`src/rtl/mano_dr_isz_unit_if.sv`:
```
// Bus-side signal bundle for the parametrised Mano DR: IR/bus/timing inputs in, DR contents and ISZ status out.
// No valid/ready handshake: every input is sampled on each rising CLK edge and qualified only by the decoded timing step t.
interface mano_dr_isz_unit_if #(
  parameter int WIDTH = 16,
  parameter int TW    = 3
);
  logic [WIDTH-1:0] IN_IR;
  logic [WIDTH-1:0] IN;
  logic [TW-1:0]    t;
  logic             CLR_DR;
  logic [WIDTH-1:0] Q_DR;
  logic             DR_TO_BUS;
  logic             SKIP;
  logic             DR_ZERO;
  logic             WRAP;
  logic             SEQ_ERR;
  logic [1:0]       DBG_STATE;

  modport master (
    output IN_IR, IN, t, CLR_DR,
    input  Q_DR, DR_TO_BUS, SKIP, DR_ZERO, WRAP, SEQ_ERR, DBG_STATE
  );

  modport slave (
    input  IN_IR, IN, t, CLR_DR,
    output Q_DR, DR_TO_BUS, SKIP, DR_ZERO, WRAP, SEQ_ERR, DBG_STATE
  );
endinterface

```
`src/rtl/mano_dr_isz_unit.sv`:
```
// Parametrised Mano DR: decodes opcode/timing, loads and increments DR, and sequences the ISZ
// increment/writeback/skip through a three-state FSM whose state is exported on DBG_STATE.
module mano_dr_isz_unit #(
  parameter int         WIDTH   = 16,
  parameter int         TW      = 3,
  parameter logic [7:0] LD_MASK = 8'b0100_0111,
  parameter logic [2:0] ISZ_OP  = 3'd6,
  parameter int         LD_T    = 4,
  parameter int         INC_T   = 5,
  parameter int         WB_T    = 6
) (
  input  logic                CLK,
  input  logic                RST_N,
  mano_dr_isz_unit_if.slave   bus
);

  typedef enum logic [1:0] {
    S_IDLE   = 2'd0,
    S_LOADED = 2'd1,
    S_INCED  = 2'd2
  } state_t;

  localparam int TN = 2 ** TW;

  state_t           r_state;
  state_t           w_state_nxt;
  logic [WIDTH-1:0] r_dr;
  logic [WIDTH-1:0] w_dr_nxt;
  logic             r_dr_zero;
  logic             r_wrap;
  logic             w_wrap_nxt;
  logic             r_seq_err;
  logic             w_seq_err_nxt;

  logic [2:0]       w_op;
  logic [TN-1:0]    w_t_hot;
  logic             w_memref;
  logic             w_ld;
  logic             w_inc;
  logic             w_new_instr;
  logic             w_dr_to_bus;
  logic             w_unused;

  assign w_op        = bus.IN_IR[WIDTH-2 -: 3];
  assign w_t_hot     = {{(TN-1){1'b0}}, 1'b1} << bus.t;
  assign w_memref    = (w_op != 3'd7);
  assign w_ld        = w_memref & LD_MASK[w_op] & w_t_hot[LD_T];
  assign w_inc       = w_memref & (w_op == ISZ_OP) & w_t_hot[INC_T];
  assign w_new_instr = (bus.t == '0);

  // The I bit and the address field never gate a DR action.
  assign w_unused = ^{bus.IN_IR[WIDTH-1], bus.IN_IR[WIDTH-5:0], w_t_hot};

  always_comb begin
    w_dr_nxt      = r_dr;
    w_wrap_nxt    = 1'b0;
    w_seq_err_nxt = w_inc & (r_state != S_LOADED);
    if (bus.CLR_DR) begin
      w_dr_nxt = '0;
    end else if (w_ld) begin
      w_dr_nxt = bus.IN;
    end else if (w_inc && (r_state == S_LOADED)) begin
      w_dr_nxt   = r_dr + {{(WIDTH-1){1'b0}}, 1'b1};
      w_wrap_nxt = &r_dr;
    end
  end

  // A clear beside the increment still advances the FSM; a clear beside the load does not.
  always_comb begin
    w_state_nxt = r_state;
    unique case (r_state)
      S_IDLE:   if (w_ld && (w_op == ISZ_OP) && !bus.CLR_DR) w_state_nxt = S_LOADED;
      S_LOADED: if (w_inc) w_state_nxt = S_INCED;
      S_INCED:  if (w_t_hot[WB_T]) w_state_nxt = S_IDLE;
      default:  w_state_nxt = S_IDLE;
    endcase
    if (w_new_instr) w_state_nxt = S_IDLE;
  end

  always_ff @(posedge CLK or negedge RST_N) begin
    if (!RST_N) begin
      r_state   <= S_IDLE;
      r_dr      <= '0;
      r_dr_zero <= 1'b1;
      r_wrap    <= 1'b0;
      r_seq_err <= 1'b0;
    end else begin
      r_state   <= w_state_nxt;
      r_dr      <= w_dr_nxt;
      r_dr_zero <= (w_dr_nxt == '0);
      r_wrap    <= w_wrap_nxt;
      r_seq_err <= w_seq_err_nxt;
    end
  end

  assign w_dr_to_bus   = (r_state == S_INCED) & w_t_hot[WB_T];
  assign bus.DR_TO_BUS = w_dr_to_bus;
  assign bus.SKIP      = w_dr_to_bus & r_dr_zero;
  assign bus.Q_DR      = r_dr;
  assign bus.DR_ZERO   = r_dr_zero;
  assign bus.WRAP      = r_wrap;
  assign bus.SEQ_ERR   = r_seq_err;
  assign bus.DBG_STATE = r_state;

endmodule

```
`src/flat_wrapper.sv`:
```
// flat-port wrapper written by rule: the top's interface ports become plain ports
module mano_dr_isz_unit_flat 
#(
  parameter int         WIDTH   = 16,
  parameter int         TW      = 3,
  parameter logic [7:0] LD_MASK = 8'b0100_0111,
  parameter logic [2:0] ISZ_OP  = 3'd6,
  parameter int         LD_T    = 4,
  parameter int         INC_T   = 5,
  parameter int         WB_T    = 6
)
  (CLK, RST_N, bus_IN_IR, bus_IN, bus_t, bus_CLR_DR, bus_Q_DR, bus_DR_TO_BUS, bus_SKIP, bus_DR_ZERO, bus_WRAP, bus_SEQ_ERR, bus_DBG_STATE);
  mano_dr_isz_unit_if #(.WIDTH(WIDTH), .TW(TW)) bus_i ();
  input  logic CLK;
  input  logic RST_N;
  input wire logic [$bits(bus_i.IN_IR)-1:0] bus_IN_IR;
  input wire logic [$bits(bus_i.IN)-1:0] bus_IN;
  input wire logic [$bits(bus_i.t)-1:0] bus_t;
  input wire logic [$bits(bus_i.CLR_DR)-1:0] bus_CLR_DR;
  output wire logic [$bits(bus_i.Q_DR)-1:0] bus_Q_DR;
  output wire logic [$bits(bus_i.DR_TO_BUS)-1:0] bus_DR_TO_BUS;
  output wire logic [$bits(bus_i.SKIP)-1:0] bus_SKIP;
  output wire logic [$bits(bus_i.DR_ZERO)-1:0] bus_DR_ZERO;
  output wire logic [$bits(bus_i.WRAP)-1:0] bus_WRAP;
  output wire logic [$bits(bus_i.SEQ_ERR)-1:0] bus_SEQ_ERR;
  output wire logic [$bits(bus_i.DBG_STATE)-1:0] bus_DBG_STATE;
  assign bus_i.IN_IR = bus_IN_IR;
  assign bus_i.IN = bus_IN;
  assign bus_i.t = bus_t;
  assign bus_i.CLR_DR = bus_CLR_DR;
  assign bus_Q_DR = bus_i.Q_DR;
  assign bus_DR_TO_BUS = bus_i.DR_TO_BUS;
  assign bus_SKIP = bus_i.SKIP;
  assign bus_DR_ZERO = bus_i.DR_ZERO;
  assign bus_WRAP = bus_i.WRAP;
  assign bus_SEQ_ERR = bus_i.SEQ_ERR;
  assign bus_DBG_STATE = bus_i.DBG_STATE;
  mano_dr_isz_unit #(.WIDTH(WIDTH), .TW(TW), .LD_MASK(LD_MASK), .ISZ_OP(ISZ_OP), .LD_T(LD_T), .INC_T(INC_T), .WB_T(WB_T)) u_core (.CLK(CLK), .RST_N(RST_N), .bus(bus_i));
endmodule
```
`config.mk`:
```
export PLATFORM = asap7
export DESIGN_NAME = mano_dr_isz_unit_flat
export DESIGN_NICKNAME = d
export VERILOG_FILES = /design/src/rtl/mano_dr_isz_unit_if.sv /design/src/rtl/mano_dr_isz_unit.sv /design/src/flat_wrapper.sv
export SDC_FILE = /design/constraint.sdc
export NUM_CORES = 1
export LEC_CHECK = 0
export BUFFER_PORTS_ARGS = -buffer_cell BUFx2_ASAP7_75t_R
export CORE_UTILIZATION = 52
export CORNER = BC
export CTS_CLUSTER_DIAMETER = 40
export DETAILED_ROUTE_END_ITERATION = 12
export PLACE_DENSITY_LB_ADDON = 0.12
export SLEW_MARGIN = 20
export SYNTH_ARGS = -nofsm -noshare
export SYNTH_HDL_FRONTEND = slang
export SYNTH_SLANG_ARGS = --single-unit
```
`constraint.sdc`:
```
# times in ps, capacitances in fF
create_clock -name CLK -period 340 [get_ports CLK]
set_input_delay 68 -clock CLK [delete_from_list [all_inputs] [get_ports CLK]]
set_output_delay 68 -clock CLK [all_outputs]
set_load 2 [all_outputs]
```
After elaboration in Yosys (flattened, before gate mapping)
Memories as Yosys holds them, arrays and structs flattened.
Index checks and enable logic that the tools add are counted.
{"block": "word_totals", "regBits": 21, "mem_bits_ro": 8, "in_bits": 38, "memories": 1}
{"block": "op_classes", "add_sub_neg": 1, "reduce_logical": 9, "eq_ne": 8, "shifts": 1, "n_lt_le_gt_ge": 1, "mux": 12, "n_bitwise": 7}
{"memory": "(name not given)", "depth": 8, "word_bits": 1, "read_ports": 1, "rd_clocked_by_memory_dff": 0, "write_ports": 0, "line_no": "mano_dr_isz_unit.sv:47", "rtl": "assign w_ld = w_memref & LD_MASK[w_op] & w_t_hot[LD_T];"}
{"operator": "$mux W16", "n": 3}
{"operator": "$add A16 B1 Y16 const B", "n": 1}
{"operator": "$logic_not A16 Y1", "n": 1}
{"operator": "$reduce_and A16 Y1", "n": 1}
{"operator": "$ne A3 B1 Y1 const B", "n": 3}
{"operator": "$mux W2", "n": 4}
{"operator": "$and A1 B1 Y1", "n": 7}
{"operator": "$shl A1 B3 Y7 const A", "n": 1}
{"operator": "$pmux W2 S3", "n": 1}
{"operator": "$lt A3 B4 Y1 const B", "n": 1}
{"operator": "$mux W1", "n": 4}
{"operator": "$eq A3 B3 Y1 const B", "n": 1}
{"operator": "$logic_and A1 B1 Y1", "n": 3}
{"operator": "$logic_not A3 Y1", "n": 1}
{"operator": "$ne A3 B3 Y1 const B", "n": 1}
{"operator": "$reduce_and A3 Y1", "n": 1}
{"operator": "$eq A2 B1 Y1 const B", "n": 1}
{"operator": "$eq A2 B2 Y1 const B", "n": 1}
{"operator": "$logic_not A2 Y1", "n": 1}
{"operator": "$ne A2 B1 Y1 const B", "n": 1}
{"operator": "$logic_not A1 Y1", "n": 1}

Depth between registers and ports, before layout
Gate-level depths: netlist (run 1).
{"block": "depth", "depth_word": 9, "depth_mapped": 8, "ltp_nobuf": 7}

Worst setup path before layout (run 1)
OpenSTA, ideal clock, no wires.
{"block": "synth_path", "path_type": "input to register", "start": "in bus_t[2]", "end": "reg u_core.r_dr_zero, in the netlist u_core.bus.DR_ZERO", "required_ps": 325.1, "setup_ps": 14.9, "path_slack_ps": 73.6, "arrival_time_ps": 251.5, "stages": 8, "path_buffers": 1, "cell_sequence": "INVx1 -> OR4x1 -> BUFx2 -> OR5x1 -> XNOR2x2 -> OA21x2 -> AO31x2 -> AND4x2"}
{"block": "synth_between", "elab_chain_len": 7}
{"element": "start, declared", "line_no": "flat_wrapper.sv:18", "rtl": "input wire logic [$bits(bus_i.t)-1:0] bus_t;"}
{"element": "$shl A1 B3 Y7 (*)", "line_no": "mano_dr_isz_unit.sv:45", "rtl": "assign w_t_hot = {{(TN-1){1'b0}}, 1'b1} << bus.t;"}
{"element": "$and A1 B1 Y1", "line_no": "mano_dr_isz_unit.sv:48", "rtl": "assign w_inc = w_memref & (w_op == ISZ_OP) & w_t_hot[INC_T];"}
{"element": "$logic_and A1 B1 Y1", "line_no": "mano_dr_isz_unit.sv:62", "rtl": "end else if (w_inc && (r_state == S_LOADED)) begin"}
{"element": "$mux W16", "line_no": "mano_dr_isz_unit.sv:62"}
{"element": "$mux W16 (*)", "line_no": "mano_dr_isz_unit.sv:60", "rtl": "end else if (w_ld) begin"}
{"element": "$mux W16 (*)", "line_no": "mano_dr_isz_unit.sv:58", "rtl": "if (bus.CLR_DR) begin"}
{"element": "$logic_not A16 Y1 (*)", "line_no": "mano_dr_isz_unit.sv:90", "rtl": "r_dr_zero <= (w_dr_nxt == '0);"}
{"element": "end signal, assigned", "line_no": "mano_dr_isz_unit.sv:90"}
{"element": "end, declared", "line_no": "mano_dr_isz_unit.sv:29", "rtl": "logic r_dr_zero;"}
Every way passes the cells marked *; elsewhere a longest branch is shown, timed or not.
A chain may end at the register's enable or synchronous reset.

Worst setup path in the final report (run 1)
{"block": "layout_path", "start": "reg u_core.r_dr[2], in the netlist u_core.bus.Q_DR[2]", "end": "reg u_core.r_dr_zero, in the netlist u_core.bus.DR_ZERO"}
{"block": "layout_between", "elab_chain_len": 5}
{"element": "start, declared", "line_no": "mano_dr_isz_unit.sv:27", "rtl": "logic [WIDTH-1:0] r_dr;"}
{"element": "start signal, assigned", "line_no": "mano_dr_isz_unit.sv:89", "rtl": "r_dr <= w_dr_nxt;"}
{"element": "$add A16 B1 Y16", "line_no": "mano_dr_isz_unit.sv:63", "rtl": "w_dr_nxt = r_dr + {{(WIDTH-1){1'b0}}, 1'b1};"}
{"element": "$mux W16 (*)", "line_no": "mano_dr_isz_unit.sv:62"}
{"element": "$mux W16 (*)", "line_no": "mano_dr_isz_unit.sv:60"}
{"element": "$mux W16 (*)", "line_no": "mano_dr_isz_unit.sv:58"}
{"element": "$logic_not A16 Y1 (*)", "line_no": "mano_dr_isz_unit.sv:90"}
Marked as above.

==> impl_metrics.csv, run 1 <==
group,metric,value,unit
yosys,synth_seq_cells,21,
yosys,async_flop_share,100,%
finish,synthToLayoutAreaGrowth,24.5,%
clock_tree,cts_tree,"built",
grt,grt_use_total,8.06,%
critical_path,r2r_end,"u_core.bus.DR_ZERO$_DFF_PN1_",
sta,rsz0062_at_grt,"no",
detailed_routing,route.m4.wl,61,um
clock_tree,postCtsResizedCells,0,
outcome,outcome,"completed",
sta,tightest_slew,70.2,ps
finish,layout_common_cells,"51 x BUFx2, 45 x INVx1, 21 x DFFASRHQNx1, 21 x TIEHIx1",
grt,grt_pass1_vias,1815,
detailed_routing,drt-initial-drc-count,41,
die,die_height,8.70,um
critical_path,critPathMaxFanout,7,
placement,dp_hpwl,394,um
sta,clock.fmax,3.56,GHz
die,io_pins,61,
power_and_ir_drop,p_leak,15.3,nW
critical_path,r2r-start,"u_core.bus.Q_DR[2]$_DFF_PN0_",
sta,min_period,281,ps
detailed_routing,postRouteAntennaNets,0,
finish,num-nets-final,292,
yosys,synth_flop_cell,"DFFASRHQNx1",
critical_path,cp.required,362,ps
die,die-width,8.70,um
critical_path,r2r_slack,59,ps
placement,preCtsSetupSlack,38.7,ps
yosys,yosysUniqueCellTypes,31,
clock_tree,cts.sinks,21,
die,core,43.0,um^2
clock_tree,clk_latency,34,ps
critical_path,crit_path_cell_trace,"OR5x1 > OR4x2 > OR5x1 > XNOR2x2 > OA21x2 > AO31x2 > AND4x2",
yosys,synthCells,186,
grt,grt_pass1_wl,800,um
critical_path,r2r_cells,7,
yosys,synthTopCellsByArea,"DFFASRHQNx1 34%, INVx1 8.4%, OR4x1 6.1%",
job,max_cap_violations,0,
critical_path,critPathMostFrequentCell,"OR5x1",
finish,fillers,264,
clock_tree,cts_hold_buf,0,
detailed_routing,vias_per_cell,6.54,
sta,setup_violations,0,
yosys,synth_top_area_share,34.1,%
yosys,postSynthAreaPerCell,0.125,um^2
hold_path,hold_path_class,"in -> async",
detailed_routing,drt_first_pass_iters,3,
grt,grt_max_degree,22,
placement,place.gp.congestion,0.499,
clock_tree,clk_pin_slew_worst_paths,26,ps
die,dieArea,75.6,um^2
critical_path,cp-start-kind,"register",
finish,drive_above_1_share,33.6,%
detailed_routing,m3_length,218,um
yosys,synth_top_area_cell,"DFFASRHQNx1",
finish,final_common_cell,"BUFx2",
sta,fin_skew,2.79,ps
clock_tree,post-cts-setup-buffer-count,0,
critical_path,crit_path_end_kind,"register",
critical_path,critPathArrivalTime,303,ps
sta,hold_viol,0,
finish,n_antenna_cell,0,
clock_tree,cts_max_level,1,
sta,setup_ws,59.3,ps
detailed_routing,wl_m2,182,um
yosys,netlist_area,23.3,um^2
die,rows,24,
sta,slew_headroom,78.1,%
detailed_routing,drc,0,
detailed_routing,routed_wl,481,um
power_and_ir_drop,power_density,5420,nW/um^2
clock_tree,cts_buffers,3,
critical_path,critical-path-slowest-cell,"DFFASRHQNx1",
yosys,synth-seq-area-share,34.1,%
detailed_routing,routedWlPerCell,1.60,um
sta,setup_tns,0,ps
yosys,yosys_warnings,1,
power_and_ir_drop,peakVddDrop,1.77,mV
clock_tree,cts_max_path_buffers,2,
grt,grt-ovfl-total,0,
sta,final_max_slew_viol_count,0,
detailed_routing,routed-via-count,1969,
sta,post-route-period-util,82.6,%
critical_path,critPathMaxStageDelay,54,ps
placement,io_buffers,47,
die,start_util,54.2,%
clock_tree,cts-root-buf,"BUFx2",
critical_path,criticalPathCategory,"reg -> reg",
Yosys cell counts (5+ instances only):
| cell | number |
|---|---|
| AND5x1 | 5 |
| INVx1 | 45 |
| DFFASRHQNx1 | 21 |
| NAND2x1 | 11 |
| OA31x2 | 6 |
| BUFx2 | 5 |
| XNOR2x2 | 8 |
| AND3x1 | 5 |
| OR4x1 | 14 |
| OR3x1 | 14 |
| AND4x1 | 7 |
| AOI22x1 | 6 |
worst max path at each step:
| stage | from | endpoint | cells past startpoint |
|---|---|---|---|
| after global routing | u_core.bus.Q_DR[2]$_DFF_PN0_ | u_core.bus.DR_ZERO$_DFF_PN1_ | 7 |
| final | u_core.bus.Q_DR[2]$_DFF_PN0_ | u_core.bus.DR_ZERO$_DFF_PN1_ | 7 |
| after global placement | bus_t[0] | u_core.bus.DR_ZERO$_DFF_PN1_ | 8 |
| after floorplan | bus_t[2] | u_core.bus.DR_ZERO$_DFF_PN1_ | 8 |
| after CTS | u_core.bus.Q_DR[2]$_DFF_PN0_ | u_core.bus.DR_ZERO$_DFF_PN1_ | 7 |
| after detailed placement | bus_t[0] | u_core.bus.DR_ZERO$_DFF_PN1_ | 8 |
through the flow:
step / cell area, um^2 / cells / hold slack [ps] / power, mW / utilization [%]
after CTS: 29.0 / 301 / 39.1 / 0.158 / 67.5
after detailed placement: 28.8 / 297 / 45.5 / 0.115 / 66.8
final: 29.0 / 301 / 39.1 / 0.157 / 67.5
after global routing: 29.0 / 301 / 37.6 / 0.164 / 67.5
after global placement: 28.8 / 297 / 45.1 / 0.115 / 66.8
after floorplan: 24.2 / 206 / 42.2 / 0.0984 / -
sequential cells by signal, indices dropped and copies added (netlist names):
name,count
u_core.bus.DR_ZERO,1
u_core.bus.SEQ_ERR,1
u_core.bus.Q_DR,16
u_core.bus.DBG_STATE,2
u_core.bus.WRAP,1
metal layers:
| metal | global-route usage (%) | vias to the layer above | part of all wire [%] |
|---|---|---|---|
| M7 | 0 | - | 0 |
| M6 | 0 | 0 | 0 |
| M5 | 2.43 | 0 | 4.0 |
| M4 | 2.38 | 25 | 13 |
| M3 | 15.2 | 146 | 45 |
| M2 | 19.4 | 1035 | 38 |
| M1 | - | 763 | - |
cell type report:
cell class / instances / area [um^2] / share of cell area (%)
tie: 21 / 0.919 / 3.16
sequential: 21 / 7.96 / 27.4
inverter: 46 / 2.03 / 6.98
timing repair buffer: 48 / 3.51 / 12.1
tap: 48 / 1.40 / 4.82
clock buffer: 4 / 0.292 / 1.00
multi-input combinational: 113 / 12.9 / 44.5
kinds of logic after synthesis:
group | after synthesis | synth area share, %
flip-flops | 21 | 34.1
buffers and inverters | 51 | 10.3
AND/OR/NAND/NOR | 76 | 31.9
other | 1 | 0.188
AO/OA/AOI/OAI | 29 | 18.1
XOR/XNOR | 8 | 5.50
where the power goes:
| group | internal, mW | total (mW) | switching [mW] | leakage (nW) |
|---|---|---|---|---|
| combinational | 0.0209 | 0.0497 | 0.0289 | 13.0 |
| clock | 0.0158 | 0.0438 | 0.0281 | 0.174 |
| sequential | 0.0596 | 0.0638 | 0.00416 | 2.15 |
| total | 0.0963 | 0.157 | 0.0611 | 15.3 |
critical path, delay by kind of cell, from the launching register on:
family                    cells  cell delay [ps]
AOI/OAI and AO/OA             2               34
DFF                           1               54
xor gates and xnor gates      1               25
and+or+nand+nor               4              152
No activity file was read; power rests on OpenSTA's default activity.
==> inputs of run 2 (changes only) <==
--- a/config.mk
+++ b/config.mk
@@ -5,8 +5,9 @@
 export SDC_FILE = /design/constraint.sdc
 export NUM_CORES = 1
 export LEC_CHECK = 0
+export ABC_AREA = 1
 export BUFFER_PORTS_ARGS = -buffer_cell BUFx2_ASAP7_75t_R
-export CORE_UTILIZATION = 52
+export CORE_UTILIZATION = 49
 export CORNER = BC
 export CTS_CLUSTER_DIAMETER = 40
 export DETAILED_ROUTE_END_ITERATION = 12
==> constraint.sdc (replaced) <==
# times in ps, capacitances in fF
create_clock -name CLK -period 254 [get_ports CLK]
set_input_delay 50.8 -clock CLK [delete_from_list [all_inputs] [get_ports CLK]]
set_output_delay 50.8 -clock CLK [all_outputs]
set_load 2 [all_outputs]
==> impl_metrics.csv, run 2 <==
group,metric,value,unit
grt,grt-ovfl-total,0,
clock_tree,clk_pin_slew_worst_paths,28,ps
power_and_ir_drop,p_leak,17.2,nW
yosys,netlist_area,28.0,um^2
critical_path,criticalPathCategory,"reg -> reg",
yosys,synth_top_area_cell,"DFFASRHQNx1",
detailed_routing,drt-initial-drc-count,26,
yosys,yosys_warnings,1,
power_and_ir_drop,power_density,6410,nW/um^2
yosys,yosysMostFrequentCell,"NOR2x1",
critical_path,cp-start-kind,"register",
finish,drive_above_1_share,34.7,%
finish,largest_register_ffs,16,
grt,m4_usage,2.30,%
yosys,synth-seq-area-share,28.5,%
yosys,async_flop_share,100,%
yosys,synth_flop_cell,"DFFASRHQNx1",
sta,final_max_slew_viol_count,0,
grt,grt_pass1_wl,879,um
yosys,synth_top_area_share,28.5,%
die,dieArea,91.3,um^2
clock_tree,cts_tree,"built",
critical_path,crit_path_end_kind,"register",
sta,clock.fmax,4.48,GHz
sta,tightest_slew,71.8,ps
sta,fin_skew,2.79,ps
clock_tree,post-cts-setup-buffer-count,0,
yosys,synth_common_cells,"32 x NOR2x1, 30 x INVx1, 21 x DFFASRHQNx1, 21 x OAI21x1, 20 x NAND2x1",
clock_tree,clk_latency,35,ps
die,die_height,9.55,um
die,die-width,9.55,um
grt,top_usage_layer,"M2",
outcome,outcome,"completed",
critical_path,critPathMaxFanout,12,
clock_tree,cts_buffers,3,
grt,grt_pass1_vias,2048,
clock_tree,cts.sinks,21,
critical_path,cp.required,279,ps
sta,rsz0062_at_grt,"no",
die,rows,27,
yosys,synthCells,221,
finish,finalCoreUtilization,62.0,%
sta,setup_violations,0,
die,core,54.7,um^2
job,max_cap_violations,0,
die,start_util,51.1,%
finish,final_common_cell,"BUFx2",
clock_tree,cts_hold_buf,0,
grt,grtUsagem2,16.7,%
grt,grt_use_total,7.67,%
grt,grtUsagem3,15.2,%
yosys,yosysUniqueCellTypes,30,
clock_tree,cts_max_level,1,
sta,post-route-period-util,87.9,%
detailed_routing,routedWlPerCell,1.51,um
yosys,synth_seq_cells,21,
sta,slew_headroom,77.6,%
detailed_routing,postRouteAntennaNets,0,
grt,grt_max_degree,22,
yosys,synthTopCellsByArea,"DFFASRHQNx1 28%, NOR2x1 10%, OAI21x1 8.8%",
hold_path,hold_path_class,"in -> async",
finish,synthToLayoutAreaGrowth,21.2,%
placement,dp_hpwl,443,um
clock_tree,cts_max_path_buffers,2,
finish,fillers,358,
finish,num-nets-final,330,
detailed_routing,drc,0,
finish,n_antenna_cell,0,
sta,hold_viol,0,
clock_tree,postCtsResizedCells,0,
critical_path,critPathArrivalTime,248,ps
detailed_routing,routed_wl,521,um
power_and_ir_drop,peakVddDrop,1.93,mV
finish,layout_common_cells,"51 x BUFx2, 32 x NOR2x1, 30 x INVx1",
sta,min_period,223,ps
placement,io_buffers,47,
placement,place.gp.congestion,0.523,
sta,setup_tns,0,ps
detailed_routing,routed-via-count,1973,
detailed_routing,vias_per_cell,5.72,
die,io_pins,61,
clock_tree,cts-root-buf,"BUFx2",
detailed_routing,drt_first_pass_iters,4,
yosys,postSynthAreaPerCell,0.127,um^2
==> run 2: cell count changes in the layout (fill, tap and decap cells not counted), sizes merged, moves of 7 or more <==
cell,previous run,this run
OR4,15,3
OR3,15,1
XNOR2,8,0
NAND3,1,8
INV,46,39
NAND2,11,27
AOI21,2,18
OAI21,3,21
NOR2,4,37
XOR2,0,7
==> run 2: area by class of cell <==
class	count	area, um^2	share of cell area [%]
Timing Repair Buffer	53	4.01	11.8
Clock buffer	4	0.292	0.860
Multi-Input combinational cell	153	17.3	51.0
Inverter	39	1.87	5.51
Sequential cell	21	7.96	23.5
Tie cell	21	0.919	2.71
Tap cell	54	1.57	4.65
==> run 2: final timing paths <==
| path | cells past startpoint | slack (ps) | to | start |
|---|---|---|---|---|
| setup / recovery | 10 | 31 | u_core.bus.DR_ZERO$_DFF_PN1_ | u_core.bus.DBG_STATE[0]$_DFFE_PN0P_ |
| setup reg to reg | 10 | 31 | u_core.bus.DR_ZERO$_DFF_PN1_ | u_core.bus.DBG_STATE[0]$_DFFE_PN0P_ |
| max in group asynchronous | 1 | 195 | u_core.bus.DR_ZERO$_DFF_PN1_ | RST_N |
| hold / removal | 1 | 20 | u_core.bus.Q_DR[11]$_DFF_PN0_ | RST_N |
| min in group CLK | 3 | 27 | u_core.bus.Q_DR[6]$_DFF_PN0_ | bus_IN[6] |
| hold reg to reg | 2 | 56 | u_core.bus.DBG_STATE[1]$_DFFE_PN0P_ | u_core.bus.DBG_STATE[1]$_DFFE_PN0P_ |
==> run 2: through the flow <==
step                instances  hold WS (ps)  area, um^2  power [mW]  setup slack, ps
floorplan                 241          25.0        28.8       0.136             48.5
global placement          341          55.4        33.6       0.159             20.1
detailed placement        341          56.0        33.6       0.159             19.7
CTS                       345          21.9        33.9       0.218             31.4
global route              345          19.9        33.9       0.226             22.3
finish                    345          20.4        33.9       0.217             30.7
==> run 2: cell families after synthesis <==
kind of cell / Yosys count / share of synthesized area, %
compound gates: 46 / 18.8
xor+xnor: 7 / 4.12
buf+inv: 46 / 9.59
flops: 21 / 28.5
other cells: 1 / 0.156
simple gates: 100 / 38.9
==> run 2: per-layer routing <==
layer / wire length, um / share of wire [%]
M6: 0 / 0
M7: 0 / 0
M5: 28 / 5.4
M2: 199 / 38
M4: 43 / 8.3
M3: 249 / 48
==> run 2: critical path, cell delays in order (launching register included) <==
cell	delay (ps)
DFFASRHQNx1	56
INVx4	10
NAND2x2	14
NOR3x2	33
BUFx3	29
NAND2x1	9
AO21x1	16
AOI21x1	9
NOR2x1	12
NAND3x1	11
NOR2x2	8
==> run 2: power by group <==
group / internal, mW / leakage, nW / switching (mW)
Clock: 0.0212 / 0.174 / 0.0398
Sequential: 0.0794 / 2.14 / 0.00557
Combinational: 0.0286 / 14.9 / 0.0429
Total: 0.129 / 17.2 / 0.0882
==> inputs of run 3 (changes only) <==
==> constraint.sdc (replaced) <==
# times in ps, capacitances in fF
create_clock -name CLK -period 254 [get_ports CLK]
set_input_delay 25.4 -clock CLK [delete_from_list [all_inputs] [get_ports CLK]]
set_output_delay 25.4 -clock CLK [all_outputs]
set_load 0.5 [all_outputs]
==> impl_metrics.csv, run 3 (synthesis results as in run 2) <==
group,metric,value,unit
power_and_ir_drop,p_leak,17.4,nW
grt,grt-ovfl-total,0,
critical_path,critPathMaxFanout,6,
finish,final_common_cell,"BUFx2",
die,io_pins,61,
finish,largest_register_ffs,16,
power_and_ir_drop,power_frac_comb,29.4,%
sta,fin_skew,2.88,ps
finish,drive_above_1_share,36.0,%
clock_tree,cts_max_level,1,
detailed_routing,routed_wl,524,um
power_and_ir_drop,power_density,6990,nW/um^2
die,core,54.7,um^2
sta,clock.fmax,4.45,GHz
die,die-width,9.55,um
clock_tree,clk_pin_slew_worst_paths,29,ps
placement,io_buffers,47,
detailed_routing,routed-via-count,2056,
grt,grt_max_degree,22,
power_and_ir_drop,switching_share,36.7,%
job,max_cap_violations,0,
clock_tree,cts_buffers,3,
sta,tightest_slew,77.7,ps
sta,setup_tns,0,ps
sta,hold_viol,0,
die,rows,27,
hold_path,hold_path_class,"in -> reg",
sta,post-route-period-util,88.5,%
sta,min_period,225,ps
finish,fin_cells,351,
clock_tree,cts.sinks,21,
finish,layout_common_cells,"58 x BUFx2, 32 x NOR2x1, 30 x INVx1",
sta,setup_violations,0,
critical_path,r2r_slack,29,ps
die,die_height,9.55,um
clock_tree,post-cts-setup-buffer-count,0,
critical_path,cp-endpoint,"u_core.bus.DR_ZERO$_DFF_PN1_",
clock_tree,cts_max_path_buffers,2,
sta,final_max_slew_viol_count,0,
detailed_routing,routedWlPerCell,1.49,um
clock_tree,cts_hold_buf,2,
finish,finalCoreUtilization,62.9,%
critical_path,r2r_cells,11,
critical_path,crit_path_end_kind,"register",
power_and_ir_drop,p_clk_share,35.3,%
clock_tree,cts_tree,"built",
critical_path,cp-start-kind,"register",
grt,grt_use_total,7.52,%
detailed_routing,vias_per_cell,5.86,
placement,dp.cells,339,
power_and_ir_drop,peakVddDrop,1.97,mV
critical_path,r2r-start,"u_core.bus.Q_DR[0]$_DFF_PN0_",
critical_path,criticalPathCategory,"reg -> reg",
critical_path,r2r_end,"u_core.bus.DR_ZERO$_DFF_PN1_",
detailed_routing,postRouteAntennaNets,0,
power_and_ir_drop,power_switching,0.0883,mW
finish,n_antenna_cell,0,
clock_tree,clk_latency,36,ps
detailed_routing,drt-initial-drc-count,37,
finish,synthToLayoutAreaGrowth,23.0,%
die,start_util,51.1,%
outcome,outcome,"completed",
placement,dp_hpwl,438,um
detailed_routing,drt_first_pass_iters,2,
critical_path,cp.required,289,ps
finish,design_area,34.4,um^2
critical_path,startpoint,"u_core.bus.Q_DR[0]$_DFF_PN0_",
clock_tree,postCtsResizedCells,0,
power_and_ir_drop,seq_power_share,35.3,%
sta,rsz0062_at_grt,"no",
grt,grt_pass1_wl,857,um
placement,place.gp.congestion,0.525,
die,dieArea,91.3,um^2
critical_path,critPathArrivalTime,260,ps
finish,num-nets-final,336,
grt,grt_pass1_vias,1974,
clock_tree,cts-root-buf,"BUFx2",
power_and_ir_drop,p_int,0.152,mW
detailed_routing,drc,0,
placement,post_dp_cell_area,33.4,um^2
sta,slew_headroom,75.7,%
==> run 3: worst min-delay path by stage <==
stage	slack, ps	depth (start not counted)	to	from
floorplan	-0.4	0	u_core.bus.DR_ZERO$_DFF_PN1_	RST_N
global placement	37	1	u_core.bus.Q_DR[11]$_DFF_PN0_	RST_N
detailed placement	37	1	u_core.bus.Q_DR[11]$_DFF_PN0_	RST_N
CTS	0.05	3	u_core.bus.Q_DR[7]$_DFF_PN0_	bus_IN[7]
global route	0.1	3	u_core.bus.Q_DR[3]$_DFF_PN0_	bus_IN[3]
finish	2	3	u_core.bus.Q_DR[3]$_DFF_PN0_	bus_IN[3]
==> run 3: power by group through the flow <==
stage	Combinational, mW	Sequential, mW	Clock (mW)
3_5_place_dp	0.0682	0.0875	0
5_1_grt	0.0746	0.0853	0.0903
6_report	0.0706	0.0850	0.0849
3_3_place_gp	0.0677	0.0875	0
2_1_floorplan	0.0475	0.0856	0
4_1_cts	0.0690	0.0850	0.0858
==> run 3: through the flow <==
stage / total power, mW / worst slack, ps / hold slack, ps
global route: 0.250 / 21.0 / 0.0966
floorplan: 0.133 / 50.9 / -0.392
detailed placement: 0.156 / 32.2 / 36.9
global placement: 0.155 / 30.9 / 37.3
CTS: 0.240 / 30.6 / 0.0488
finish: 0.241 / 29.3 / 2.02
==> run 3: per-layer routing <==
| layer | up-vias | global-route usage, % | routed length [um] |
|---|---|---|---|
| M7 | - | 0 | 0 |
| M6 | 0 | 0 | 0 |
| M5 | 0 | 3.55 | 34 |
| M4 | 33 | 2.25 | 44 |
| M3 | 90 | 14.7 | 246 |
| M2 | 1114 | 16.3 | 198 |
| M1 | 819 | - | - |
==> run 3: critical path: stages, from the launching register on <==
cell and delay, ps:
DFFASRHQNx1 57, NOR2x2 25, NAND2x2 26, NOR2x1 20
NAND2x1 12, NOR2x1 14, AOI21x1 13, AOI21x1 12
OAI21x1 8, NOR2x1 10, NAND2x1 16, NOR2x2 8
==> run 3: cell type report <==
class	count	area (um^2)
sequential	21	7.96
timing repair buffer	59	4.36
clock buffer	4	0.452
fill	345	20.3
multi-input combinational	153	17.3
tie	21	0.919
inverter	39	1.87
tap	54	1.57
